**src/rtl/keypad_scan_ctrl_pkg.sv**
```systemverilog
`default_nettype none
// ============================================================================
// Module   : keypad_pkg
// Purpose  : Shared types and helpers for the matrix-keypad scan controller.
// Revision : 1.0 - initial release
// ============================================================================
package keypad_pkg;

    // Controller states: hunt for a key, confirm it, hand it off, wait for release.
    typedef enum logic [1:0] {
        SCAN     = 2'd0,
        DEBOUNCE = 2'd1,
        REPORT   = 2'd2,
        RELEASE  = 2'd3
    } kp_state_t;

    // Linear key number for a (row, column) position: row-major ordering.
    function automatic int unsigned kp_code(input int unsigned row,
                                            input int unsigned col,
                                            input int unsigned cols = 4);
        return row * cols + col;
    endfunction

    // Bits needed to index n items; never less than one so degenerate
    // single-row/single-column keypads still get a legal vector.
    function automatic int unsigned kp_width(input int unsigned n);
        return (n > 1) ? $clog2(n) : 1;
    endfunction

endpackage : keypad_pkg
`default_nettype wire

```
**src/rtl/keypad_scan_ctrl_if.sv**
```systemverilog
`default_nettype none
// ============================================================================
// Module   : keypad_scan_ctrl_if
// Purpose  : Key-code valid/ready handshake between the scanner (master) and
//            the downstream key consumer (slave).
// Revision : 1.0 - initial release
// ============================================================================
interface keypad_scan_ctrl_if #(
    parameter int CODE_W = 4
);
    logic [CODE_W-1:0] key_code;   // row*COLS + col of the debounced key
    logic              key_valid;  // key_code valid, held until accepted
    logic              key_ready;  // consumer accepts when valid && ready
    logic              key_held;   // a debounced key is currently down

    modport master (
        output key_code,
        output key_valid,
        output key_held,
        input  key_ready
    );

    modport slave (
        input  key_code,
        input  key_valid,
        input  key_held,
        output key_ready
    );
endinterface : keypad_scan_ctrl_if
`default_nettype wire

```
**src/rtl/keypad_scan_ctrl_tick_gen.sv**
```systemverilog
`default_nettype none
// ============================================================================
// Module   : scan_tick_gen
// Purpose  : Column-dwell divider. Free-running 0..SCAN_TICKS-1 counter that
//            flags the last cycle of every dwell period.
// Revision : 1.0 - initial release
// ============================================================================
module scan_tick_gen #(
    parameter int SCAN_TICKS = 27000
) (
    input  logic clk,
    input  logic rst_n,
    output logic tick
);
    localparam int               CNT_W    = (SCAN_TICKS > 1) ? $clog2(SCAN_TICKS) : 1;
    localparam logic [CNT_W-1:0] CNT_LAST = CNT_W'(SCAN_TICKS - 1);

    logic [CNT_W-1:0] cnt_q;
    logic [CNT_W-1:0] cnt_d;

    // Explicit wrap at SCAN_TICKS-1 so non-power-of-two dwell lengths work.
    always_comb begin
        cnt_d = (cnt_q == CNT_LAST) ? '0 : cnt_q + CNT_W'(1);
    end

    // Dwell counter register; restarts the dwell with column 0 after reset.
    always_ff @(posedge clk) begin
        if (!rst_n) begin
            cnt_q <= '0;
        end else begin
            cnt_q <= cnt_d;
        end
    end

    assign tick = (cnt_q == CNT_LAST);

endmodule : scan_tick_gen
`default_nettype wire

```
**src/rtl/keypad_scan_ctrl.sv**
```systemverilog
`default_nettype none
// ============================================================================
// Module   : keypad_scan_ctrl
// Purpose  : Matrix keypad scanner. Strobes one column at a time, samples the
//            synchronised rows at the end of each dwell, debounces press and
//            release, and emits one key code per press on a valid/ready port.
// Revision : 1.0 - initial release
// ============================================================================
module keypad_scan_ctrl
    import keypad_pkg::*;
#(
    parameter int SCAN_TICKS     = 27000,
    parameter int COLS           = 4,
    parameter int ROWS           = 4,
    parameter int DEBOUNCE_SCANS = 4,
    parameter bit ACTIVE_LOW     = 1'b0
) (
    input  logic                clk,
    input  logic                rst_n,
    input  logic [ROWS-1:0]     row_in,
    output logic [COLS-1:0]     col_out,
    keypad_scan_ctrl_if.master  key_if
);
    localparam int CODE_W = kp_width(ROWS * COLS);
    localparam int COL_W  = kp_width(COLS);
    localparam int ROW_W  = kp_width(ROWS);
    localparam int DBC_W  = $clog2(DEBOUNCE_SCANS + 1);

    localparam logic [COL_W-1:0] COL_LAST = COL_W'(COLS - 1);
    localparam logic [DBC_W-1:0] DBC_LAST = DBC_W'(DEBOUNCE_SCANS - 1);
    localparam logic [ROWS-1:0]  ROW_IDLE = {ROWS{ACTIVE_LOW}};
    localparam logic [COLS-1:0]  COL_POL  = {COLS{ACTIVE_LOW}};

    // ------------------------------------------------------------------
    // Dwell timing
    // ------------------------------------------------------------------
    logic tick;

    scan_tick_gen #(
        .SCAN_TICKS (SCAN_TICKS)
    ) u_tick_gen (
        .clk   (clk),
        .rst_n (rst_n),
        .tick  (tick)
    );

    // ------------------------------------------------------------------
    // Row synchroniser and polarity normalisation
    // ------------------------------------------------------------------
    logic [ROWS-1:0] sync1_q;
    logic [ROWS-1:0] sync2_q;
    logic [ROWS-1:0] rows_s;

    // Two-flop synchroniser; cleared to the idle pin level so no phantom key appears.
    always_ff @(posedge clk) begin
        if (!rst_n) begin
            sync1_q <= ROW_IDLE;
            sync2_q <= ROW_IDLE;
        end else begin
            sync1_q <= row_in;
            sync2_q <= sync1_q;
        end
    end

    assign rows_s = sync2_q ^ ROW_IDLE;

    // ------------------------------------------------------------------
    // Row decode: exactly one active row is a candidate key; two or more
    // rows in one column is a ghost pattern and is ignored.
    // ------------------------------------------------------------------
    logic             row_any;
    logic             row_multi;
    logic [ROW_W-1:0] row_idx;
    logic             rows_onehot;

    // Priority scan of the rows, also noting whether a second row is active.
    always_comb begin
        row_any   = 1'b0;
        row_multi = 1'b0;
        row_idx   = '0;
        for (int r = 0; r < ROWS; r++) begin
            if (rows_s[r]) begin
                if (row_any) begin
                    row_multi = 1'b1;
                end
                row_any = 1'b1;
                row_idx = ROW_W'(r);
            end
        end
    end

    assign rows_onehot = row_any & ~row_multi;

    // ------------------------------------------------------------------
    // Scan / debounce / report state machine
    // ------------------------------------------------------------------
    kp_state_t         state_q,   state_d;
    logic [COL_W-1:0]  col_q,     col_d;
    logic [DBC_W-1:0]  dbc_q,     dbc_d;
    logic [ROWS-1:0]   row_oh_q,  row_oh_d;
    logic [ROW_W-1:0]  row_idx_q, row_idx_d;
    logic [CODE_W-1:0] code_q,    code_d;
    logic              valid_q,   valid_d;

    logic [COL_W-1:0]  col_next;
    logic [CODE_W-1:0] code_scan;
    logic [CODE_W-1:0] code_held;

    // Column wrap is explicit so COLS need not be a power of two.
    assign col_next  = (col_q == COL_LAST) ? '0 : col_q + COL_W'(1);
    // Code from the live decode (single-sample debounce) or from the latched row.
    assign code_scan = CODE_W'(kp_code(int'(row_idx),   int'(col_q), COLS));
    assign code_held = CODE_W'(kp_code(int'(row_idx_q), int'(col_q), COLS));

    // Next-state logic: every decision except the handshake waits for tick.
    always_comb begin
        state_d   = state_q;
        col_d     = col_q;
        dbc_d     = dbc_q;
        row_oh_d  = row_oh_q;
        row_idx_d = row_idx_q;
        code_d    = code_q;
        valid_d   = valid_q;

        case (state_q)
            SCAN: begin
                if (tick) begin
                    if (rows_onehot) begin
                        // Candidate key: freeze the column and remember the row.
                        row_oh_d  = rows_s;
                        row_idx_d = row_idx;
                        if (DEBOUNCE_SCANS == 1) begin
                            state_d = REPORT;
                            dbc_d   = '0;
                            code_d  = code_scan;
                            valid_d = 1'b1;
                        end else begin
                            state_d = DEBOUNCE;
                            dbc_d   = DBC_W'(1);
                        end
                    end else begin
                        col_d = col_next;
                    end
                end
            end

            DEBOUNCE: begin
                if (tick) begin
                    if (rows_s == row_oh_q) begin
                        if (dbc_q == DBC_LAST) begin
                            state_d = REPORT;
                            dbc_d   = '0;
                            code_d  = code_held;
                            valid_d = 1'b1;
                        end else begin
                            dbc_d = dbc_q + DBC_W'(1);
                        end
                    end else begin
                        // Bounce or change: give up on this key and move on.
                        state_d = SCAN;
                        dbc_d   = '0;
                        col_d   = col_next;
                    end
                end
            end

            REPORT: begin
                // Release is deliberately not watched here: a key lifted while
                // the consumer stalls is still delivered exactly once.
                if (valid_q && key_if.key_ready) begin
                    state_d = RELEASE;
                    valid_d = 1'b0;
                    dbc_d   = '0;
                end
            end

            RELEASE: begin
                if (tick) begin
                    if (rows_s == '0) begin
                        if (dbc_q == DBC_LAST) begin
                            state_d = SCAN;
                            dbc_d   = '0;
                            col_d   = col_next;
                        end else begin
                            dbc_d = dbc_q + DBC_W'(1);
                        end
                    end else begin
                        dbc_d = '0;
                    end
                end
            end

            default: begin
                state_d = SCAN;
            end
        endcase
    end

    // State register; reset drops any pending report and restarts at column 0.
    always_ff @(posedge clk) begin
        if (!rst_n) begin
            state_q   <= SCAN;
            col_q     <= '0;
            dbc_q     <= '0;
            row_oh_q  <= '0;
            row_idx_q <= '0;
            code_q    <= '0;
            valid_q   <= 1'b0;
        end else begin
            state_q   <= state_d;
            col_q     <= col_d;
            dbc_q     <= dbc_d;
            row_oh_q  <= row_oh_d;
            row_idx_q <= row_idx_d;
            code_q    <= code_d;
            valid_q   <= valid_d;
        end
    end

    // ------------------------------------------------------------------
    // Outputs
    // ------------------------------------------------------------------
    assign col_out          = (COLS'(1) << col_q) ^ COL_POL;
    assign key_if.key_code  = code_q;
    assign key_if.key_valid = valid_q;
    assign key_if.key_held  = (state_q == REPORT) || (state_q == RELEASE);

endmodule : keypad_scan_ctrl
`default_nettype wire

```
**src/flat_wrapper.sv**
```systemverilog
// flat-port wrapper written by rule: the top's interface ports become plain ports
module keypad_scan_ctrl_flat import keypad_pkg::*;
#(
    parameter int SCAN_TICKS     = 27000,
    parameter int COLS           = 4,
    parameter int ROWS           = 4,
    parameter int DEBOUNCE_SCANS = 4,
    parameter bit ACTIVE_LOW     = 1'b0
)
  (clk, rst_n, row_in, col_out, key_if_key_code, key_if_key_valid, key_if_key_held, key_if_key_ready);
  keypad_scan_ctrl_if #(.CODE_W((4))) key_if_i ();
  input  logic clk;
  input  logic rst_n;
  input  logic [ROWS-1:0] row_in;
  output logic [COLS-1:0] col_out;
  output wire logic [$bits(key_if_i.key_code)-1:0] key_if_key_code;
  output wire logic [$bits(key_if_i.key_valid)-1:0] key_if_key_valid;
  output wire logic [$bits(key_if_i.key_held)-1:0] key_if_key_held;
  input wire logic [$bits(key_if_i.key_ready)-1:0] key_if_key_ready;
  assign key_if_key_code = key_if_i.key_code;
  assign key_if_key_valid = key_if_i.key_valid;
  assign key_if_key_held = key_if_i.key_held;
  assign key_if_i.key_ready = key_if_key_ready;
  keypad_scan_ctrl #(.SCAN_TICKS(SCAN_TICKS), .COLS(COLS), .ROWS(ROWS), .DEBOUNCE_SCANS(DEBOUNCE_SCANS), .ACTIVE_LOW(ACTIVE_LOW)) u_core (.clk(clk), .rst_n(rst_n), .row_in(row_in), .col_out(col_out), .key_if(key_if_i));
endmodule
```
**config.mk**
```make
export PLATFORM = ihp-sg13g2
export DESIGN_NAME = keypad_scan_ctrl_flat
export DESIGN_NICKNAME = d
export VERILOG_FILES = /design/src/rtl/keypad_scan_ctrl_pkg.sv /design/src/rtl/keypad_scan_ctrl_if.sv /design/src/rtl/keypad_scan_ctrl_tick_gen.sv /design/src/rtl/keypad_scan_ctrl.sv /design/src/flat_wrapper.sv
export SDC_FILE = /design/constraint.sdc
export NUM_CORES = 1
export LEC_CHECK = 0
export BUFFER_PORTS_ARGS = -buffer_cell sg13g2_buf_2
export CORE_MARGIN = 20
export CORE_UTILIZATION = 59
export DETAILED_ROUTE_END_ITERATION = 10
export PLACE_DENSITY = 0.77
export SETUP_SLACK_MARGIN = 0.5
export SLEW_MARGIN = 20
export SYNTH_ARGS = -nofsm -noshare
export SYNTH_HDL_FRONTEND = slang
export SYNTH_SLANG_ARGS = --single-unit
```
**constraint.sdc**
```tcl
create_clock -name clk -period 1.6 [get_ports clk]
set_input_delay 0.32 -clock clk [delete_from_list [all_inputs] [get_ports clk]]
set_output_delay 0.32 -clock clk [all_outputs]
set_load 0.05 [all_outputs]
```
==> results of run 1 <==
[placed cells by master, fill, tap and decap left out, drive strengths merged, types with 13 or more instances in the layout]
master and n:
dfrbpq 41, nand3 14, and2 19, o21ai 13, nor2 26, buf 77
inv 13, nand2 20, tiehi 41
[worst register-to-register path: cells and delay by family (launching register included)]
kind | cells | stage delay [ns]
flops | 1 | 0.19
buf+inv | 1 | 0.11
simple gates | 5 | 0.82
[final cells by class]
type	instances	area (um2)	area share, %
sequential	41	2039	40.99
timing repair buffer	68	606.0	12.18
clock buffer	9	130.6	2.626
multi-input combinational	171	1831	36.80
clock inverter	7	38.10	0.7659
tie	41	297.6	5.981
inverter	6	32.66	0.6565
[sequential cells by signal, indices dropped and copies added, names as in the netlist]
register,cells
u_core.key_if.key_code,4
u_core.state_q,2
u_core.col_q,2
u_core.row_idx_q,2
u_core.rows_s,4
u_core.u_tick_gen.cnt_q,15
u_core.dbc_q,3
u_core.row_oh_q,4
u_core.sync1_q,4
u_core.key_if.key_valid,1
[path summary, 6_finish.rpt]
| kind | startpoint | endpoint | slack, ns | cells past startpoint |
|---|---|---|---|---|
| max | u_core.u_tick_gen.cnt_q[5] | u_core.col_q[1] | 0.37 | 6 |
| min | row_in[2] | u_core.sync1_q[2] | 0.25 | 2 |
| max reg2reg | u_core.u_tick_gen.cnt_q[5] | u_core.col_q[1] | 0.37 | 6 |
| min reg2reg | u_core.sync1_q[3] | u_core.rows_s[3] | 0.26 | 1 |
[through the flow]
step / instance area, um2 / hold WS (ns) / utilization [%]
2_1_floorplan: 4191 / 0.2490 / -
3_3_place_gp: 4298 / 0.2508 / 70.51
3_5_place_dp: 4298 / 0.2530 / 70.51
4_1_cts: 4732 / 0.2389 / 77.62
5_1_grt: 4975 / 0.2234 / 81.61
6_report: 4975 / 0.2460 / 81.61
[per-layer routing]
metal | global-route usage, % | routed length, um | vias up | share of wire (%)
Metal3 | 9.521 | 2842 | 53 | 43
Metal4 | 0 | 276 | 0 | 4.2
Metal5 | 0 | 0 | - | 0
Metal2 | 15.17 | 3415 | 823 | 52
Metal1 | - | - | 998 | -
[power by group through the flow]
| stage | logic [mW] | clock network (mW) | registers, mW |
|---|---|---|---|
| 6_report | 0.0928 | 0.444 | 1.41 |
| 5_1_grt | 0.103 | 0.502 | 1.41 |
| 4_1_cts | 0.0752 | 0.459 | 1.41 |
| 3_5_place_dp | 0.0683 | 0 | 1.43 |
| 3_3_place_gp | 0.0687 | 0 | 1.42 |
| 2_1_floorplan | 0.0526 | 0 | 1.42 |
[what timing repair did]
item                       in CTS  in global routing
hold endpoints to repair        0                  0
gates resized for setup        29                 25
setup endpoints to repair      32                 33
setup buffers                  22                 19
pin swaps                      17                 35
[logic make-up (layout without fill, tap and decap cells)]
logic type / Yosys count / count (layout) / share of synthesized area [%]
AOI/OAI and AO/OA: 31 / 31 / 8.194
and+or+nand+nor: 116 / 116 / 26.77
DFF: 41 / 41 / 51.54
other: 1 / 41 / 0.1862
buffers and inverters: 16 / 90 / 3.911
muxes: 5 / 5 / 2.328
xor gates and xnor gates: 19 / 19 / 7.076
==> flow_summary.ini, run 1 <==
[power_and_ir_drop]
p_sw_share_pct = 14.80
p_per_area_nw_per_um2 = 391.3
clkPwrFrac_pct = 22.8
pwr-share-comb_pct = 4.8
p_sw_uw = 288.1
power.leakage_nw = 95.22
p_int_mw = 1.658
power_mw = 1.947
peakVddDrop_mv = 7.405
power.share.sequential_pct = 72.4

[clocking]
cts_tree = done
clockRootBuffer = buf_4
htreeDepth = 3
hold_buffers = 0
cts.sinks = 41
cts_inserted_buffers = 9
clock_path_buffers = 2
clk_latency_ns = 0.23
cts.clk_slew.worst_paths_ns = 0.04

[critical_path]
cp-end-kind = flop
critPathSlowestCell = nor4_2
crit_arrival_ns = 1.34
path_cells = nand3_1, nor4_2, nand2_2, buf_8, nor4_1, or4_1
critPathLaunchType = flop
cp.required_ns = 1.71
path_class = flop to flop
cp_slowest_stage_delay_ns = 0.24
path_buf_inv = 1
crit_fanout = 8
path_delay_family = simple AND/OR/NAND/NOR gates

[synth]
syn_area_um2 = 3897
ys_top_cells_by_count = 41 x dfrbpq_1, 26 x nor2_1, 20 x nand2_1
yosys_warnings = 1
yosysTopAreaCell = dfrbpq_1
syn_area_per_cell_um2 = 17.02
synth_ff_type = dfrbpq_1
synthCells = 229
synth_seq_cells = 41
yosysUniqueCellTypes = 30
seq_area_frac_synth_pct = 51.54
synth_top_area_share_pct = 51.54
synth.most_common_cell = dfrbpq_1
synth_area_leaders = dfrbpq_1 52%, nor2_1 4.8%, and2_1 4.4%, nand2_1 3.7%, xor2_1 3.7%

[timing]
finalSetupTns_ns = 0
drv_fanout = 0
setup_viol = 0
fmax_ghz = 0.8132
skew_ns = 0.003600
hold_violations = 0
fin_crit_ns = 1.230
slew_headroom_pct = 91.01
fin_crit_sh_pct = 76.86
worst_pin_slew_ns = 0.2253
slew_violations = 0
layout_setup_ws_ns = 0.3703
rsz0062_at_grt = true

[cells_and_area]
syn_to_final_growth_pct = 27.65
final_nets = 345
final_cells = 343
fillerInstances = 260
antennaDiodeCount = 0
drive_gt1_share_pct = 22.45

[floorplanning]
fp.dieH_um = 121.3
start_util_pct = 63.93
fp.dieW_um = 121.3
pin_count = 17
num_rows = 20
dieArea_um2 = 14710
n_tap_cell = 0
core_area_um2 = 6096

[detailed_routing]
drc = 0
drtAntennaViolNets = 0
post_drt_via_cell_ratio = 5.464
drtPass1Iterations = 4
dr.first_iter.drc_count = 94
routed-via-count = 1874
wirelength_um = 6534
routedWlPerCell_um = 19.05

[grt]
grt_overflow = 0
grt_pass1_vias = 1764
grt_pass1_wl_um = 9777
antenna_found_initial = 0
grtUsageTotal_pct = 6.001
grt_max_degree = 9

[flow_run]
maxCapViolations = 0

[place]
hpwl_um = 4061
dp_cells = 286
dp_slack_ns = 0.2464
place_congestion = 0.4766
port-buffer-count = 16

[min_path]
hp-class = input pin to flop

[run_status]
status = completed
Power figures use the tool's default switching activity.
==> inputs of run 2 (changes only) <==
--- a/config.mk
+++ b/config.mk
@@ -5,11 +5,12 @@
 export SDC_FILE = /design/constraint.sdc
 export NUM_CORES = 1
 export LEC_CHECK = 0
+export ABC_AREA = 1
 export BUFFER_PORTS_ARGS = -buffer_cell sg13g2_buf_2
 export CORE_MARGIN = 20
-export CORE_UTILIZATION = 59
+export CORE_UTILIZATION = 58
 export DETAILED_ROUTE_END_ITERATION = 10
-export PLACE_DENSITY = 0.77
+export PLACE_DENSITY = 0.76
 export SETUP_SLACK_MARGIN = 0.5
 export SLEW_MARGIN = 20
 export SYNTH_ARGS = -nofsm -noshare
==> constraint.sdc (replaced) <==
create_clock -name clk -period 1.2 [get_ports clk]
set_input_delay 0.24 -clock clk [delete_from_list [all_inputs] [get_ports clk]]
set_output_delay 0.24 -clock clk [all_outputs]
set_load 0.05 [all_outputs]
==> run 2 against run 1 <==
Against the previous run: the flow now finishes with violations (negative setup slack); flip-flop and latch count did not move; clock skew increased by 0.0051 ns; sequential power grew 33%; design area up 5.2%; clock power up 42%; count of clock-buffer cells in the layout unchanged; hold slack worse by 0.084 ns; maximum frequency grew 0.90%; wire length is 10% higher; critical endpoint is now u_core.u_tick_gen.cnt_q[14]; largest cell class unchanged.
==> flow_summary.ini, run 2 <==
[critical_path]
crit_fanout = 4
path_delay_family = simple AND/OR/NAND/NOR gates
crit_arrival_ns = 1.33
cp.required_ns = 1.31
critPathSlowestCell = dfrbpq_2
path_class = flop to flop
path_buf_inv = 0
cp-end-kind = flop
cp_slowest_stage_delay_ns = 0.19
critPathLaunchType = flop
path_cells = nand2_2, nor3_2, nand3_1, nor3_2, nand3_1, nor3_2, nand2_2, nand2_2, nor2b_2

[place]
port-buffer-count = 16
place_congestion = 0.4789
hpwl_um = 4268

[floorplanning]
n_tap_cell = 0
num_rows = 20
fp.dieH_um = 118.9
dieArea_um2 = 14140
core_area_um2 = 5951
pin_count = 17
fp.dieW_um = 118.9
start_util_pct = 60.70

[grt]
grt_max_degree = 9
grt_pass1_vias = 1838
grt_pass1_wl_um = 10530
grtUsageTotal_pct = 6.688
antenna_found_initial = 0
grt_overflow = 0

[timing]
fin_crit_ns = 1.219
fmax_ghz = 0.8205
setup_viol = 3
worst_pin_slew_ns = 0.1839
slew_headroom_pct = 92.67
rsz0062_at_grt = true
skew_ns = 0.008651
hold_violations = 0
drv_fanout = 0
slew_violations = 0
fin_crit_sh_pct = 101.6
layout_setup_ws_ns = -0.01880

[synth]
synth_ff_type = dfrbpq_1
ys_top_cells_by_count = 41 x dfrbpq_1, 40 x inv_1, 32 x nand2_1
synth_area_leaders = dfrbpq_1 56%, nand2_1 6.4%, inv_1 6.0%, nor2_1 5.8%, a21oi_1 5.5%
synth.most_common_cell = dfrbpq_1
synth_top_area_share_pct = 55.60
synthCells = 236
yosys_warnings = 1
seq_area_frac_synth_pct = 55.60
yosysUniqueCellTypes = 25
yosysTopAreaCell = dfrbpq_1
syn_area_per_cell_um2 = 15.31
synth_seq_cells = 41
syn_area_um2 = 3612

[clocking]
cts.sinks = 41
clk_latency_ns = 0.23
hold_buffers = 0
htreeDepth = 3
cts.clk_slew.worst_paths_ns = 0.05
clock_path_buffers = 2
clockRootBuffer = buf_4
cts_inserted_buffers = 9
cts_tree = done

[detailed_routing]
wl_metal3_um = 2646
routed-via-count = 1913
wirelength_metal2_um = 4223
drc = 0
dr.first_iter.drc_count = 79
drtPass1Iterations = 4
wirelength_um = 7200
routedWlPerCell_um = 19.46
drtAntennaViolNets = 0
dr_wl_metal4_um = 319
post_drt_via_cell_ratio = 5.170

[power_and_ir_drop]
pwr-share-comb_pct = 4.0
clkPwrFrac_pct = 24.1
power.share.sequential_pct = 71.9
power.leakage_nw = 87.68
p_sw_share_pct = 15.59
p_per_area_nw_per_um2 = 499.0
power_mw = 2.611
p_int_mw = 2.204
peakVddDrop_mv = 3.228
p_sw_uw = 407.0

[cells_and_area]
top_register = u_core.u_tick_gen.cnt_q
mostFrequentLayoutCell = buf_1
largest_register_ffs = 15
multiInputGateArea_um2 = 1557
antennaDiodeCount = 0
fillerInstances = 190
final_nets = 372
syn_to_final_growth_pct = 44.85
final_cell_mix = 49 x buf_1, 41 x tiehi, 31 x inv_1
drive_gt1_share_pct = 36.22
seq_area_um2 = 2045
postLayoutCoreUtil_pct = 87.93

[run_status]
status = finished, violations left
violations = negative setup slack

[flow_run]
maxCapViolations = 0

[min_path]
hp-class = input pin to flop
==> run 2: power by group through the flow <==
stage	registers [mW]	logic [mW]	clock network [mW]
3_5_place_dp	1.90	0.0774	0
6_report	1.88	0.105	0.630
2_1_floorplan	1.90	0.0601	0
3_3_place_gp	1.90	0.0768	0
5_1_grt	1.87	0.117	0.700
4_1_cts	1.88	0.0906	0.620
==> run 2: path summary, 6_finish.rpt <==
kind	start	endpoint	slack, ns	cells after the start
max	u_core.u_tick_gen.cnt_q[1]	u_core.u_tick_gen.cnt_q[14]	-0.02	9
min	row_in[1]	u_core.sync1_q[1]	0.16	3
max reg2reg	u_core.u_tick_gen.cnt_q[1]	u_core.u_tick_gen.cnt_q[14]	-0.02	9
min reg2reg	u_core.sync1_q[1]	u_core.rows_s[1]	0.26	2
==> run 2: timing repair <==
item / CTS / global route
resized for setup: 62 / 26
endpoints found under the setup margin: 43 / 48
endpoints found under the hold margin: 0 / 0
pin swaps: 13 / 21
setup buffers: 28 / 19
==> run 2: tightest hold or removal path, delay by kind of cell <==
| family | cells | cell delay, ns |
|---|---|---|
| buffers and inverters | 2 | 0.08 |
| AND/OR/NAND/NOR | 1 | 0.03 |
==> run 2: through the flow <==
step | TNS (ns) | hold slack [ns] | instance area (um2) | worst slack [ns] | cells
after floorplan | 0 | 0.2412 | 4055 | 0.03056 | 276
final | -0.03317 | 0.1617 | 5233 | -0.01880 | 370
after CTS | 0 | 0.1540 | 4962 | 0.02313 | 351
after global routing | -2.022 | 0.1429 | 5233 | -0.1501 | 370
after global placement | 0 | 0.2431 | 4297 | 0.04362 | 307
after detailed placement | -0.01422 | 0.2465 | 4297 | -0.01422 | 307
==> run 2: cell families after synthesis <==
kind of cell,Yosys count,synth area share [%]
and+or+nand+nor,106,25.46
buffers and inverters,46,7.433
DFF,41,55.60
AOI/OAI and AO/OA,37,9.292
xor gates and xnor gates,5,2.009
other,1,0.2009
==> run 2: metal layers <==
layer   up-vias  track usage [%]  part of all wire [%]
Metal5        -                0                  0.15
Metal4        3                0                   4.4
Metal3       54            9.204                    37
Metal2      849            18.84                    59
Metal1     1007                -                     -
==> run 2: area by class of cell <==
cell class | count | area share [%]
clock buffers | 9 | 2.497
clock inverters | 7 | 0.7282
inverters | 42 | 5.340
multi-input cells | 148 | 29.75
flip-flops and latches | 41 | 39.08
tie cells | 41 | 5.687
repair buffers | 82 | 16.92
==> inputs of run 3 (changes only) <==
--- a/config.mk
+++ b/config.mk
@@ -8,9 +8,10 @@
 export ABC_AREA = 1
 export BUFFER_PORTS_ARGS = -buffer_cell sg13g2_buf_2
 export CORE_MARGIN = 20
-export CORE_UTILIZATION = 58
+export CORE_UTILIZATION = 60
+export CTS_BUF_LIST = sg13g2_buf_8
 export DETAILED_ROUTE_END_ITERATION = 10
-export PLACE_DENSITY = 0.76
+export PLACE_DENSITY = 0.79
 export SETUP_SLACK_MARGIN = 0.5
 export SLEW_MARGIN = 20
 export SYNTH_ARGS = -nofsm -noshare
==> constraint.sdc (replaced) <==
create_clock -name clk -period 1.4 [get_ports clk]
set_input_delay 0.28 -clock clk [delete_from_list [all_inputs] [get_ports clk]]
set_output_delay 0.28 -clock clk [all_outputs]
set_load 0.05 [all_outputs]
==> run 3 against run 2 <==
Against the previous run: the run now ends clean; non-clock buffer count fell by 12; count of clock-buffer cells in the layout stayed put; die area is 2.2% lower; wire length rose by 14%; largest cell class unchanged; via count is 7.1% higher; clock power grew 31%; core utilization grew 4.3 points; critical endpoint is now u_core.u_tick_gen.cnt_q[12]; largest power group unchanged; sequential power shrank 14%; critical path depth did not move; hold slack gained 0.092 ns; sequential share of layout area increased by 0.64 points; flip-flop and latch count is the same.
==> flow_summary.ini, run 3 (same netlist as run 2, synthesis figures left out) <==
[timing]
drv_fanout = 0
worst_pin_slew_ns = 0.1939
slew_violations = 0
finalSetupTns_ns = 0
fin_crit_sh_pct = 94.92
setup_viol = 0
skew_ns = 0.007942
fmax_ghz = 0.7525
hold_ws_ns = 0.2538
slew_headroom_pct = 92.27
fin_crit_ns = 1.329
rsz0062_at_grt = true
hold_violations = 0

[min_path]
hp-class = input pin to flop

[place]
hpwl_um = 4002
place_congestion = 0.4900
dp_cells = 292
port-buffer-count = 16

[cells_and_area]
top_register = u_core.u_tick_gen.cnt_q
final_nets = 360
final_cells = 358
final_cell_mix = 43 x buf_1, 41 x tiehi, 31 x inv_1
syn_to_final_growth_pct = 41.64
mostFrequentLayoutCell = buf_1
drive_gt1_share_pct = 33.24
antennaDiodeCount = 0
largest_register_ffs = 15
fillerInstances = 130

[floorplanning]
dieArea_um2 = 13830
start_util_pct = 65.09
core_area_um2 = 5550
fp.dieW_um = 117.6
n_tap_cell = 0
num_rows = 19
pin_count = 17
fp.dieH_um = 117.6

[run_status]
status = completed

[critical_path]
crit_arrival_ns = 1.39
crit_fanout = 4
path_cells = inv_4, nor3_2, nand3_1, nor3_2, nand3_1, nor3_2, buf_1, buf_2, nor3_2
critPathSlowestCell = dfrbpq_2
cpMostUsedCell = nor3_2
cp-end-kind = flop
cp_slowest_stage_delay_ns = 0.23
critPathLaunchType = flop
path_class = flop to flop
cp.required_ns = 1.46
path_delay_family = simple AND/OR/NAND/NOR gates
path_buf_inv = 3

[detailed_routing]
routedWlPerCell_um = 22.85
wirelength_um = 8180
drtPass1Iterations = 4
dr_wl_metal4_um = 855
drtAntennaViolNets = 0
drc = 0
wirelength_metal2_um = 4307
dr.first_iter.drc_count = 202
wl_metal3_um = 2987
top_layer = Metal5
post_drt_via_cell_ratio = 5.723
routed-via-count = 2049

[grt]
grt_pass1_vias = 1716
antenna_found_initial = 0
grt_max_degree = 9
grt_overflow = 0
grtUsageTotal_pct = 6.864
grt_pass1_wl_um = 10360

[clocking]
hold_buffers = 0
cts_inserted_buffers = 9
clock_path_buffers = 2
clockRootBuffer = buf_8
clk_latency_ns = 0.18
htreeDepth = 3
cts_tree = done
cts.sinks = 41
cts.clk_slew.worst_paths_ns = 0.03

[power_and_ir_drop]
power.leakage_nw = 75.06
peakVddDrop_mv = 4.032
p_per_area_nw_per_um2 = 494.2

[flow_run]
maxCapViolations = 0
run 3: report_power, final:
part / switching (mW) / internal [mW] / total, mW
Sequential: 0.00886 / 1.61 / 1.62
Clock: 0.337 / 0.487 / 0.825
Combinational: 0.0563 / 0.0322 / 0.0886
Total: 0.403 / 2.13 / 2.53
run 3: final timing paths:
check,slack (ns),end,start,cells past startpoint
worst max-delay path,0.07,u_core.u_tick_gen.cnt_q[12],u_core.u_tick_gen.cnt_q[2],9
worst max register to register,0.07,u_core.u_tick_gen.cnt_q[12],u_core.u_tick_gen.cnt_q[2],9
worst min register to register,0.26,u_core.rows_s[1],u_core.sync1_q[1],2
worst min-delay path,0.25,u_core.sync1_q[1],row_in[1],3
run 3: metal layers:
layer / up-vias / global-route usage, %
Metal1: 984 / -
Metal2: 928 / 19.18
Metal3: 133 / 9.278
Metal4: 4 / 0.3425
Metal5: - / 0
run 3: area by class of cell:
class,instances,area [um2],share of cell area [%]
clock inverters,7,38.10,0.7447
clock buffers,9,212.3,4.149
tie cells,41,297.6,5.816
inverters,42,293.9,5.745
repair buffers,70,694.9,13.58
flip-flops and latches,41,2032,39.72
multi-input cells,148,1548,30.25
run 3: timing repair:
action                                 4_1_cts  5_1_grt
pin swaps                                   22       24
setup buffers                               33       17
gates resized for setup                     31       40
endpoints found under the hold margin        0        0
setup endpoints to repair                   37       37
run 3: worst min-delay path, cell delays in order:
cell and delay, ns:
buf_2 0.06, nand2_1 0.03, inv_1 0.02
run 3: through the flow:
step	utilization [%]	worst slack, ns	power, mW	cell area (um2)
after detailed placement	74.73	0.09048	1.688	4148
after global routing	92.19	0.01579	2.594	5117
final	92.19	0.07111	2.528	5117
after global placement	74.73	0.1524	1.687	4148
after CTS	86.37	0.1619	2.494	4794
after floorplan	-	0.2306	1.675	4035
